**src/rtl/inv_mode_ctrl.sv**
```systemverilog
// -----------------------------------------------------------------------------
// inv_mode_ctrl
//
// Frame-synchronous controller for the pixel-inversion datapath.
//  - Debounces the raw mode switches and commits a new invert mode only on a
//    vertical-sync rising edge, so one frame is never split between two modes.
//  - Produces the per-pixel invert select from the block-darkness decision.
//  - Sequences the upstream hot-plug-detect with a settle delay after the
//    downstream HPD rises; a downstream drop releases it immediately.
//
// Parameters:
//   DEB_CYCLES  clocks a switch value must be stable before it is accepted
//   HPD_DELAY   clocks downstream HPD must stay high before upstream HPD rises
//
// Ports (all in the clk_i domain unless noted):
//   clk_i        input pixel clock
//   rst_i        synchronous reset, active-high
//   sw_i         raw mode switches (asynchronous)
//   hpd_force_i  force upstream HPD high (asynchronous)
//   vs_i         input vertical sync, active-high
//   blk_x_i      current-block "dark" decision
//   vout_hpd_i   downstream HPD (asynchronous)
//   px_inv_o     invert current pixel (combinational from blk_x_i)
//   mode_o       committed mode
//   pending_o    stable switch value differs from committed mode
//   vin_hpd_o    upstream HPD
//
// Optional build macro INV_MODE_CTRL_FRAME_CNT_EN adds:
//   frame_cnt_o     frame counter, wraps at 16 bits
//   mode_changes_o  count of frames where the committed mode changed (saturates)
// -----------------------------------------------------------------------------
module inv_mode_ctrl #(
    parameter int DEB_CYCLES = 1000000,
    parameter int HPD_DELAY  = 16777216
) (
    input  logic        clk_i,
    input  logic        rst_i,
    input  logic [1:0]  sw_i,
    input  logic        hpd_force_i,
    input  logic        vs_i,
    input  logic        blk_x_i,
    input  logic        vout_hpd_i,
    output logic        px_inv_o,
    output logic [1:0]  mode_o,
    output logic        pending_o,
    output logic        vin_hpd_o
`ifdef INV_MODE_CTRL_FRAME_CNT_EN
    ,
    output logic [15:0] frame_cnt_o,
    output logic [7:0]  mode_changes_o
`endif
);

    localparam int DEB_W = $clog2(DEB_CYCLES + 1);
    localparam int HPD_W = $clog2(HPD_DELAY + 1);

    localparam logic [DEB_W-1:0] DEB_MAX  = DEB_W'(DEB_CYCLES);
    localparam logic [HPD_W-1:0] HPD_LAST = HPD_W'(HPD_DELAY - 1);

    typedef enum logic [1:0] {
        HPD_DOWN = 2'd0,
        HPD_WAIT = 2'd1,
        HPD_UP   = 2'd2
    } hpd_state_t;

    // Synchroniser stages
    logic [1:0]       sw_meta_r;
    logic [1:0]       sw_sync_r;
    logic             force_meta_r;
    logic             force_sync_r;
    logic             vout_meta_r;
    logic             vout_sync_r;

    // Debounce state
    logic [1:0]       cand_r;
    logic [1:0]       stable_r;
    logic [DEB_W-1:0] deb_cnt_r;

    // Frame / mode state
    logic             vs_q_r;
    logic             frame_start_s;
    logic [1:0]       mode_r;
    logic             pending_r;
    logic             px_inv_s;

    // HPD sequencer
    hpd_state_t       hpd_state_r;
    hpd_state_t       hpd_next_s;
    logic [HPD_W-1:0] hpd_cnt_r;
    logic [HPD_W-1:0] hpd_cnt_next_s;
    logic             vin_hpd_r;

    // Two-flop synchronisers for the asynchronous board inputs
    always_ff @(posedge clk_i) begin
        if (rst_i) begin
            sw_meta_r    <= 2'b00;
            sw_sync_r    <= 2'b00;
            force_meta_r <= 1'b0;
            force_sync_r <= 1'b0;
            vout_meta_r  <= 1'b0;
            vout_sync_r  <= 1'b0;
        end else begin
            sw_meta_r    <= sw_i;
            sw_sync_r    <= sw_meta_r;
            force_meta_r <= hpd_force_i;
            force_sync_r <= force_meta_r;
            vout_meta_r  <= vout_hpd_i;
            vout_sync_r  <= vout_meta_r;
        end
    end

    // Switch debounce: any change restarts the count; the stable value is
    // taken from the registered count so it lands one clock after saturation
    always_ff @(posedge clk_i) begin
        if (rst_i) begin
            cand_r    <= 2'b00;
            stable_r  <= 2'b00;
            deb_cnt_r <= {DEB_W{1'b0}};
        end else begin
            if (sw_sync_r != cand_r) begin
                cand_r    <= sw_sync_r;
                deb_cnt_r <= {DEB_W{1'b0}};
            end else if (deb_cnt_r != DEB_MAX) begin
                deb_cnt_r <= deb_cnt_r + DEB_W'(1);
            end
            if (deb_cnt_r == DEB_MAX) begin
                stable_r <= cand_r;
            end
        end
    end

    // vs_i is already in this clock domain, so only edge detection is needed
    assign frame_start_s = vs_i & ~vs_q_r;

    // Mode commit at frame start; stable_r is the pre-edge value, so a switch
    // settling in the same cycle waits for the next frame
    always_ff @(posedge clk_i) begin
        if (rst_i) begin
            vs_q_r    <= 1'b0;
            mode_r    <= 2'b00;
            pending_r <= 1'b0;
        end else begin
            vs_q_r    <= vs_i;
            pending_r <= (stable_r != mode_r);
            if (frame_start_s) begin
                mode_r <= stable_r;
            end
        end
    end

    // Per-pixel invert select; must be zero-latency from blk_x_i
    always_comb begin
        px_inv_s = blk_x_i;
        case (mode_r)
            2'b00:   px_inv_s = blk_x_i;
            2'b01:   px_inv_s = 1'b0;
            2'b10:   px_inv_s = 1'b1;
            2'b11:   px_inv_s = ~blk_x_i;
            default: px_inv_s = blk_x_i;
        endcase
    end

    // HPD sequencer state register
    always_ff @(posedge clk_i) begin
        if (rst_i) begin
            hpd_state_r <= HPD_DOWN;
            hpd_cnt_r   <= {HPD_W{1'b0}};
            vin_hpd_r   <= 1'b0;
        end else begin
            hpd_state_r <= hpd_next_s;
            hpd_cnt_r   <= hpd_cnt_next_s;
            vin_hpd_r   <= (hpd_next_s == HPD_UP) | force_sync_r;
        end
    end

    // HPD sequencer next state: settle delay on rise, immediate release on drop
    always_comb begin
        hpd_next_s     = hpd_state_r;
        hpd_cnt_next_s = hpd_cnt_r;
        case (hpd_state_r)
            HPD_DOWN: begin
                hpd_cnt_next_s = {HPD_W{1'b0}};
                if (vout_sync_r) begin
                    hpd_next_s = HPD_WAIT;
                end else begin
                    hpd_next_s = HPD_DOWN;
                end
            end
            HPD_WAIT: begin
                if (!vout_sync_r) begin
                    hpd_next_s     = HPD_DOWN;
                    hpd_cnt_next_s = {HPD_W{1'b0}};
                end else if (hpd_cnt_r == HPD_LAST) begin
                    hpd_next_s = HPD_UP;
                end else begin
                    hpd_cnt_next_s = hpd_cnt_r + HPD_W'(1);
                end
            end
            HPD_UP: begin
                if (!vout_sync_r) begin
                    hpd_next_s = HPD_DOWN;
                end else begin
                    hpd_next_s = HPD_UP;
                end
            end
            default: begin
                hpd_next_s     = HPD_DOWN;
                hpd_cnt_next_s = {HPD_W{1'b0}};
            end
        endcase
    end

`ifdef INV_MODE_CTRL_FRAME_CNT_EN
    logic [15:0] frame_cnt_r;
    logic [7:0]  mode_chg_r;

    // Frame statistics: wrapping frame count, saturating mode-change count
    always_ff @(posedge clk_i) begin
        if (rst_i) begin
            frame_cnt_r <= 16'h0000;
            mode_chg_r  <= 8'h00;
        end else if (frame_start_s) begin
            frame_cnt_r <= frame_cnt_r + 16'd1;
            if ((stable_r != mode_r) && (mode_chg_r != 8'hFF)) begin
                mode_chg_r <= mode_chg_r + 8'd1;
            end
        end
    end

    assign frame_cnt_o    = frame_cnt_r;
    assign mode_changes_o = mode_chg_r;
`endif

    assign px_inv_o  = px_inv_s;
    assign mode_o    = mode_r;
    assign pending_o = pending_r;
    assign vin_hpd_o = vin_hpd_r;

endmodule
```
**config.mk**
```make
export PLATFORM = ihp-sg13g2
export DESIGN_NAME = inv_mode_ctrl
export DESIGN_NICKNAME = d
export VERILOG_FILES = /design/src/rtl/inv_mode_ctrl.sv
export SDC_FILE = /design/constraint.sdc
export NUM_CORES = 1
export LEC_CHECK = 0
export BUFFER_PORTS_ARGS = -buffer_cell sg13g2_buf_2
export CORE_MARGIN = 30
export CORE_UTILIZATION = 30
export CTS_CLUSTER_SIZE = 5
export DETAILED_ROUTE_END_ITERATION = 8
export PLACE_DENSITY = 0.44
export SLEW_MARGIN = 20
export SYNTH_ARGS = -nofsm -noshare
export SYNTH_HDL_FRONTEND = slang
export SYNTH_SLANG_ARGS = --single-unit
```
**constraint.sdc**
```tcl
create_clock -name clk_i -period 1.6 [get_ports clk_i]
set_input_delay 0.16 -clock clk_i [delete_from_list [all_inputs] [get_ports clk_i]]
set_output_delay 0.16 -clock clk_i [all_outputs]
set_load 0.02 [all_outputs]
```
==> metrics, run 1 <==
routability cong.=between 0.4 and 0.5; fin crit period=between 1 and 1.5 ns; register area share after synthesis=between 50% and 60%; Area growth syn-to-layout=25.45%; Sink Count=64; Clock Root Buffer=buf_8; Hold Path Sink=vout_meta_r; Setup CP Type=reg -> reg; Switching Share=between 10% and 20%; total track usage=3.763%; total of max-cap violations=0; CP startpoint kind=flop; Metal2 WL=5.615 mm; worst hold path class=in -> reg; Slowest-stage cell, CP=nand4_1; Metal3 Wirelength=between 4 and 5 mm; Lkg Pwr=about 790 nW; Mapped Cells=357; DRC viols=0; f_max=between 600 and 700 MHz; cell area after layout=~0.0075 mm²; RSZ-0062 raised after global routing=false; DP HPWL=7.720 mm; FF-to-FF path depth=6; flop and latch count out of synthesis=64; post-synth top area share=52.60%; Clk pwr share=47.7%; relative slew slack=83.92%; Ports=13; n_taps=0; cell taking the most area after synthesis=dfrbpq_1; sequential power share=50.6%; synth top area cells=dfrbpq_1 53%, nand3_1 4.1%, nor2_1 4.0%; Req. time, crit path=approximately 1.8 ns; crit end category=flop; # H-tree levels=4; Num CTS Buffers=17; Hold Crit Start=vout_hpd_i; CTS clk-pin slew, worst paths=0.03 ns; final setup margin=0.1417 ns; Synth Cell Area=between 0.005 and 0.006 mm²; antenna violations before repair=0; family with the most delay on the worst path=simple AND/OR/NAND/NOR gates; FF-to-FF Start=hpd_cnt_r[11]; pwr/cell area=about 580 mW/mm²; vias in the first global route=2771; fin. max-slew vios=0; IO Port Bufs=12; Worst R2R Setup Slack=0.14 ns; VDD IR max=approximately 0.014 V; share of layout cells above drive strength 1=8.051%; CP max stage delay=0.27 ns; placed cell area=0.006668 mm²; clock tree buffer depth=2; WL final=10.45 mm; total congestion overflow=0; synth warn=1; Rows=37; Setup-failing EPs final=0; max-fanout violation count=1; final antenna diode count=0; Tightest Pin Transition=about 0.40 ns; pin count of the biggest net entering global routing=17; Worst Hold Slack=between 0.02 and 0.025 ns; clk_skew=0.01014 ns; final-layout fill cell count=1265; CP cell instances=and4_1 -> nand4_1 -> nor4_2 -> buf_1 -> a221oi_1 -> o21ai_1; crit path DAT=1.62 ns; DRT antenna net count=0; max layer used=Metal4; Final Hold Fails=0; CP Buf/Inv Count=1; Distinct cells, synth=30; Worst path depth=6; WHS Path Cells=2; CTS tree=built; area of the multi-input gates=0.002605 mm²; pre-CTS WS=0.1218 ns; outcome=finished with violations; Worst R2R End=hpd_cnt_r[6]; Initial Utilization=30.30%; Avg WL per Cell=22.13 µm; Die ar.=0.04038 mm²; Initial DRC Count=approximately 130; core footprint=0.01967 mm²; Clk Latency, worst-skew pair=0.29 ns; Metal4 Wirelength=225 µm; Pre-antenna DRT Iters=4; failing checks=fanout limit; final worst path period share=91.15%; number of nets in the layout=just under 500; first-pass GRT wire length=roughly 17 mm; Register Area=0.003135 mm²; critical path fanouts, max=8; internal power=3.709 mW; setup TNS=0 ns; Die X=201.0 µm; vias per cell=5.727; power share of the combinational group=1.7%; net switching power figure=636.4 µW; Via Count=around 2700; Die Y=between 200 and 250 µm; synthesized area per cell=around 17 µm²; final core occ=38.01%
cell usage after synthesis:
master    instances
nor4_2            2
nand4_1          18
a221oi_1          7
nand2_1          28
buf_2             1
xnor2_1          13
mux2_1            4
xor2_1           10
or3_1             1
nor4_1            7
or2_1             3
a22oi_1           2
o21ai_1          22
and4_1            4
dfrbpq_1         64
nand2b_1          5
nor2b_1          17
buf_1            12
a21o_1            1
and2_1            8
a21oi_1          18
nor3_2            1
nor2_1           33
inv_1            22
tiehi             1
nand3_1          27
nand3b_1          4
and3_1            5
nor3_1           10
or4_1             7
worst max path at each step:
stage	slack, ns	end	from
finish	0.14	hpd_cnt_r[6]	hpd_cnt_r[11]
global route	0.008	hpd_cnt_r[2]	hpd_cnt_r[11]
CTS	0.11	hpd_cnt_r[22]	hpd_cnt_r[0]
detailed placement	0.12	hpd_cnt_r[6]	hpd_cnt_r[11]
global placement	0.12	hpd_cnt_r[22]	hpd_cnt_r[0]
floorplan	0.34	hpd_cnt_r[5]	hpd_cnt_r[0]
routing by layer:
| metal | vias to the layer above | global-route usage, % |
|---|---|---|
| Metal1 | 1470 | - |
| Metal2 | 1184 | 9.342 |
| Metal3 | 49 | 6.046 |
| Metal4 | 0 | 0.02227 |
| Metal5 | - | 0 |
state kept, by name, indices dropped and copies added (netlist names), 2 cells and up:
register,flops
cand_r,2
deb_cnt_r,20
hpd_cnt_r,25
hpd_state_r,2
mode_o,2
stable_r,2
sw_meta_r,2
sw_sync_r,2
layout by cell type, fill, tap and decap left out, types with 18 or more instances in the layout:
cell,count
nor2_1,32
nand3_1,27
nand4_1,18
tiehi,64
nand2_1,28
dfrbpq_1,64
buf_1,29
inv_1,22
o21ai_1,22
a21oi_1,18
per-stage QoR:
stage | std cells | power (mW)
after floorplan | 420 | 2.264
after global placement | 450 | 2.289
after detailed placement | 450 | 2.289
after CTS | 468 | 4.394
after global routing | 472 | 4.469
final | 472 | 4.346
power groups by stage:
stage | Clock (mW) | Combinational [mW] | Sequential [mW]
finish | 2.07 | 0.0746 | 2.20
global route | 2.18 | 0.0868 | 2.20
CTS | 2.12 | 0.0733 | 2.20
detailed placement | 0 | 0.0717 | 2.22
global placement | 0 | 0.0719 | 2.22
floorplan | 0 | 0.0489 | 2.21
what timing repair did:
action	CTS	global route
hold buffers	1	1
resized for setup	0	1
setup buffers	0	3
endpoints found under the hold margin	1	1
endpoints found under the setup margin	0	3
layout make-up:
cell class | count | area share (%)
clock buffer | 17 | 10.02
timing repair buffer | 48 | 5.387
multi-input combinational | 257 | 34.85
sequential | 64 | 41.93
inverter | 22 | 1.602
tie | 64 | 6.212
kinds of logic after synthesis:
family          count (synthesis)  synth area share, %
simple gates                  180                28.46
xor+xnor                       23                5.601
buf+inv                        35                3.623
compound gates                 50                8.370
mux                             4                1.218
flops                          64                52.60
other cells                     1               0.1218
Note: power is estimated with default switching activity, not from simulation.
==> inputs of run 2 (changes only) <==
--- a/config.mk
+++ b/config.mk
@@ -10,7 +10,7 @@
 export CORE_UTILIZATION = 30
 export CTS_CLUSTER_SIZE = 5
 export DETAILED_ROUTE_END_ITERATION = 8
-export PLACE_DENSITY = 0.44
+export PLACE_DENSITY_LB_ADDON = 0.2
 export SLEW_MARGIN = 20
 export SYNTH_ARGS = -nofsm -noshare
 export SYNTH_HDL_FRONTEND = slang
==> metrics, run 2 (synthesized netlist as in run 1, its figures left out) <==
outcome=finished with violations; failing checks=fanout limit; setup TNS=0 ns; max reg flops=25; RSZ-0062 raised after global routing=false; crit path DAT=around 1.6 ns; clock tree buffer depth=2; commonest cells after routing, fill and taps aside=64 x dfrbpq_1, 64 x tiehi, 32 x nor2_1, 28 x nand2_1, 27 x nand3_1; Register Area=0.003135 mm²; total track usage=3.629%; final setup margin=0.1336 ns; WL final=9.961 mm; Worst R2R End=hpd_cnt_r[2]; Req. time, crit path=~1.8 ns; final-layout fill cell count=~1200; critical path fanouts, max=8; antenna violations before repair=0; fin crit period=about 1.5 ns; pwr/cell area=579.5 mW/mm²; pre-CTS WS=0.1760 ns; final worst path period share=91.65%; most flop-heavy register=hpd_cnt_r; Lkg Pwr=about 790 nW; Hold Crit Start=vout_meta_r; Setup CP Type=reg -> reg; DRC viols=0; WHS Path Cells=1; CP startpoint kind=flop; Hold Path Sink=vout_sync_r; DRT antenna net count=0; crit end category=flop; family with the most delay on the worst path=simple AND/OR/NAND/NOR gates; routability cong.=0.4827; number of nets in the layout=479; first-pass GRT wire length=16.59 mm; FF-to-FF Start=hpd_cnt_r[19]; Die X=201.0 µm; fin. max-slew vios=0; FF-to-FF path depth=6; Setup-failing EPs final=0; IO Port Bufs=12; share of layout cells above drive strength 1=7.676%; CP max stage delay=0.27 ns; total congestion overflow=0; Clock Root Buffer=buf_8; fin cells=469; Die ar.=0.04038 mm²; clk_skew=0.009992 ns; core footprint=0.01967 mm²; vias in the first global route=2797; Worst R2R Setup Slack=0.13 ns; Rows=37; Pre-antenna DRT Iters=4; Area growth syn-to-layout=25.69%; Num CTS Buffers=17; Die Y=201.0 µm; Initial Utilization=between 30 and 40%; DP Cell Count=446; total of max-cap violations=0; CTS tree=built; pin count of the biggest net entering global routing=17; # H-tree levels=4; CP Buf/Inv Count=1; Final Hold Fails=0; f_max=681.9 MHz; relative slew slack=83.37%; area of the multi-input gates=0.002616 mm²; Tightest Pin Transition=0.4170 ns; CTS clk-pin slew, worst paths=around 0.03 ns; Initial DRC Count=113; VDD IR max=0.01188 V; CP cell instances=nand4_1 -> nand3b_1 -> nor4_2 -> buf_1 -> o21ai_1 -> a21oi_1; Largest regs=hpd_cnt_r (25), deb_cnt_r (20); Via Count=2611; buffer count from post-CTS setup fixing=0; DP HPWL=7.483 mm; n_taps=0; final antenna diode count=0; vias per cell=5.567; Slowest-stage cell, CP=nand3b_1; Clk Latency, worst-skew pair=0.29 ns; Avg WL per Cell=21.24 µm; Sink Count=64; Ports=13; max-fanout violation count=1; worst hold path class=reg -> reg
[run 2: cell types whose count changed in the layout (fill, tap and decap cells not counted)]
cell           before  now
nor4_1              7    6
dlygate4sd3_1       2    6
buf_2              16   14
buf_4               1    0
nor4_2              2    3
buf_1              29   25
[run 2: per-layer routing]
| metal | global-route usage (%) | up-vias | wire [µm] |
|---|---|---|---|
| Metal5 | 0 | - | 0 |
| Metal4 | 0.01113 | 0 | 86 |
| Metal3 | 6.237 | 16 | 4636 |
| Metal2 | 8.496 | 1130 | 5238 |
| Metal1 | - | 1465 | - |
[run 2: worst max path at each step]
stage | start | endpoint | slack (ns) | cells past startpoint
global placement | hpd_cnt_r[11] | hpd_cnt_r[20] | 0.13 | 6
finish | hpd_cnt_r[19] | hpd_cnt_r[2] | 0.13 | 6
global route | hpd_cnt_r[20] | hpd_cnt_r[4] | 0.03 | 6
floorplan | hpd_cnt_r[0] | hpd_cnt_r[5] | 0.34 | 5
CTS | hpd_cnt_r[1] | hpd_cnt_r[3] | 0.15 | 6
detailed placement | hpd_cnt_r[0] | hpd_cnt_r[3] | 0.18 | 6
[run 2: timing repair]
action                     4_1_cts  5_1_grt
gates resized for setup          0        2
hold buffers                     6        0
hold endpoints to repair         6        0
setup endpoints to repair        0        1
[run 2: layout make-up]
type | count | area share, %
multi-input combinational | 257 | 34.92
tie | 64 | 6.200
sequential | 64 | 41.85
inverter | 22 | 1.598
timing repair buffer | 45 | 5.425
clock buffer | 17 | 10.00
[run 2: through the flow]
stage / utilization [%] / hold WS [ns] / area (µm²) / power, mW
global placement: 33.71 / 0.2488 / 6630 / 2.286
CTS: 38.01 / 0.2574 / 7477 / 4.389
detailed placement: 33.71 / 0.2494 / 6630 / 2.287
floorplan: - / 0.2464 / 6418 / 2.264
finish: 38.09 / 0.2563 / 7492 / 4.341
global route: 38.09 / 0.2666 / 7492 / 4.471
[run 2: where the power goes]
group	switching, mW	internal [mW]	total (mW)
Combinational	0.0481	0.0316	0.0797
Clock	0.570	1.49	2.06
Sequential	0.00962	2.19	2.20
Total	0.628	3.71	4.34
==> inputs of run 3 (changes only) <==
--- a/config.mk
+++ b/config.mk
@@ -8,6 +8,7 @@
 export BUFFER_PORTS_ARGS = -buffer_cell sg13g2_buf_2
 export CORE_MARGIN = 30
 export CORE_UTILIZATION = 30
+export CTS_BUF_LIST = sg13g2_buf_16
 export CTS_CLUSTER_SIZE = 5
 export DETAILED_ROUTE_END_ITERATION = 8
 export PLACE_DENSITY_LB_ADDON = 0.2
==> metrics, run 3 (synthesized netlist as in run 1, its figures left out) <==
setup TNS=0 ns; Sink Count=64; commonest cells after routing, fill and taps aside=64 x dfrbpq_1, 64 x tiehi, 32 x nor2_1, 28 x nand2_1, 27 x nand3_1; Metal4 usage=less than 1%; failing checks=fanout limit; Ports=13; Setup-failing EPs final=0; clock tree buffer depth=2; antenna violations before repair=0; Setup CP Type=reg -> reg; Rows=37; pwr/cell area=589.2 mW/mm²; Worst Hold Slack=between 0.09 and 0.1 ns; total of max-cap violations=0; GRT busiest layer=Metal2; first-pass GRT wire length=16.50 mm; # H-tree levels=4; Tightest Pin Transition=0.4169 ns; fin crit period=between 1 and 1.5 ns; hold_buf cts=0; vias in the first global route=~2800; final setup margin=roughly 0.13 ns; final core occ=a little under two fifths; pre-CTS WS=0.1760 ns; Largest regs=hpd_cnt_r (25), deb_cnt_r (20); core footprint=0.01967 mm²; outcome=finished with violations; Via Count=2594; critical path fanouts, max=6; Metal3 Wirelength=4.644 mm; Avg WL per Cell=roughly 21 µm; DRT antenna net count=0; number of nets in the layout=473; share of layout cells above drive strength 1=7.775%; Die X=201.0 µm; Metal2 WL=5.191 mm; buffer count from post-CTS setup fixing=0; crit end category=flop; Die ar.=approximately 0.04 mm²; relative slew slack=a little over four fifths; clk_skew=between 0.01 and 0.015 ns; CP startpoint kind=flop; Lkg Pwr=797.6 nW; Slowest-stage cell, CP=nand3b_1; routability cong.=between 0.4 and 0.5; n_taps=0; most flop-heavy register=hpd_cnt_r; vias per cell=5.603; Die Y=201.0 µm; crit path DAT=1.55 ns; final-layout fill cell count=1250; VDD IR max=just under 0.009 V; final antenna diode count=0; Metal4 Wirelength=69 µm; pin count of the biggest net entering global routing=17; DRC viols=0; Req. time, crit path=1.68 ns; Metal3 Use GR=approximately 6.2%; Num CTS Buffers=17; RSZ-0062 raised after global routing=false; CP max stage delay=about 0.27 ns; Metal2 Use GR=approximately 8.5%; post-cts sizing count=0; Clk Latency, worst-skew pair=0.22 ns; total track usage=3.616%; total congestion overflow=0; max-fanout violation count=1; Pre-antenna DRT Iters=4; DP HPWL=7.483 mm; CTS tree=built; WL final=9.904 mm; Final Hold Fails=0; Initial DRC Count=approximately 110; CTS clk-pin slew, worst paths=0.02 ns; Clock Root Buffer=buf_16; final worst path period share=91.83%; worst hold path class=in -> reg; CP cell instances=nand4_1 -> nand3b_1 -> nor4_2 -> buf_1 -> a221oi_1 -> o21ai_1; Area growth syn-to-layout=24.41%; f_max=680.6 MHz; fin. max-slew vios=0; max reg flops=25; Initial Utilization=30.30%; IO Port Bufs=12
## run 3: critical path, delay by kind of cell, from the launching register on
kind            cells  cell delay, ns
compound gates      2            0.20
simple gates        3            0.72
flops               1            0.22
buf+inv             1            0.20
## run 3: final cells by class
cell class	count	area [µm²]	area share, %
Inverter	22	119.8	1.615
Clock buffer	17	771.1	10.40
Multi-Input combinational cell	257	2616	35.28
Timing Repair Buffer	39	308.4	4.160
Sequential cell	64	3135	42.28
Tie cell	64	464.5	6.264
## run 3: path summary, 6_finish.rpt
kind | to | from | cells after the start | slack (ns)
worst min-delay path | force_meta_r | hpd_force_i | 2 | 0.09
worst max register to register | hpd_cnt_r[15] | hpd_cnt_r[19] | 6 | 0.13
worst min register to register | vout_sync_r | vout_meta_r | 1 | 0.26
worst max-delay path | hpd_cnt_r[15] | hpd_cnt_r[19] | 6 | 0.13
## run 3: per-stage QoR
step | instances | total power [mW] | cell area, µm²
detailed placement | 446 | 2.287 | 6630
CTS | 463 | 4.415 | 7401
global route | 463 | 4.499 | 7415
global placement | 446 | 2.286 | 6630
finish | 463 | 4.369 | 7415
floorplan | 420 | 2.264 | 6418
## run 3: where the power goes
group | total [mW] | internal [mW] | switching (mW)
Sequential | 2.20 | 2.19 | 0.00965
Clock | 2.10 | 1.53 | 0.569
Combinational | 0.0705 | 0.0238 | 0.0467
Total | 4.37 | 3.74 | 0.626
## run 3: per-layer routing
metal / up-vias / part of all wire (%)
Metal1: 1455 / -
Metal2: 1127 / 52
Metal3: 12 / 47
Metal4: 0 / 0.70
Metal5: - / 0
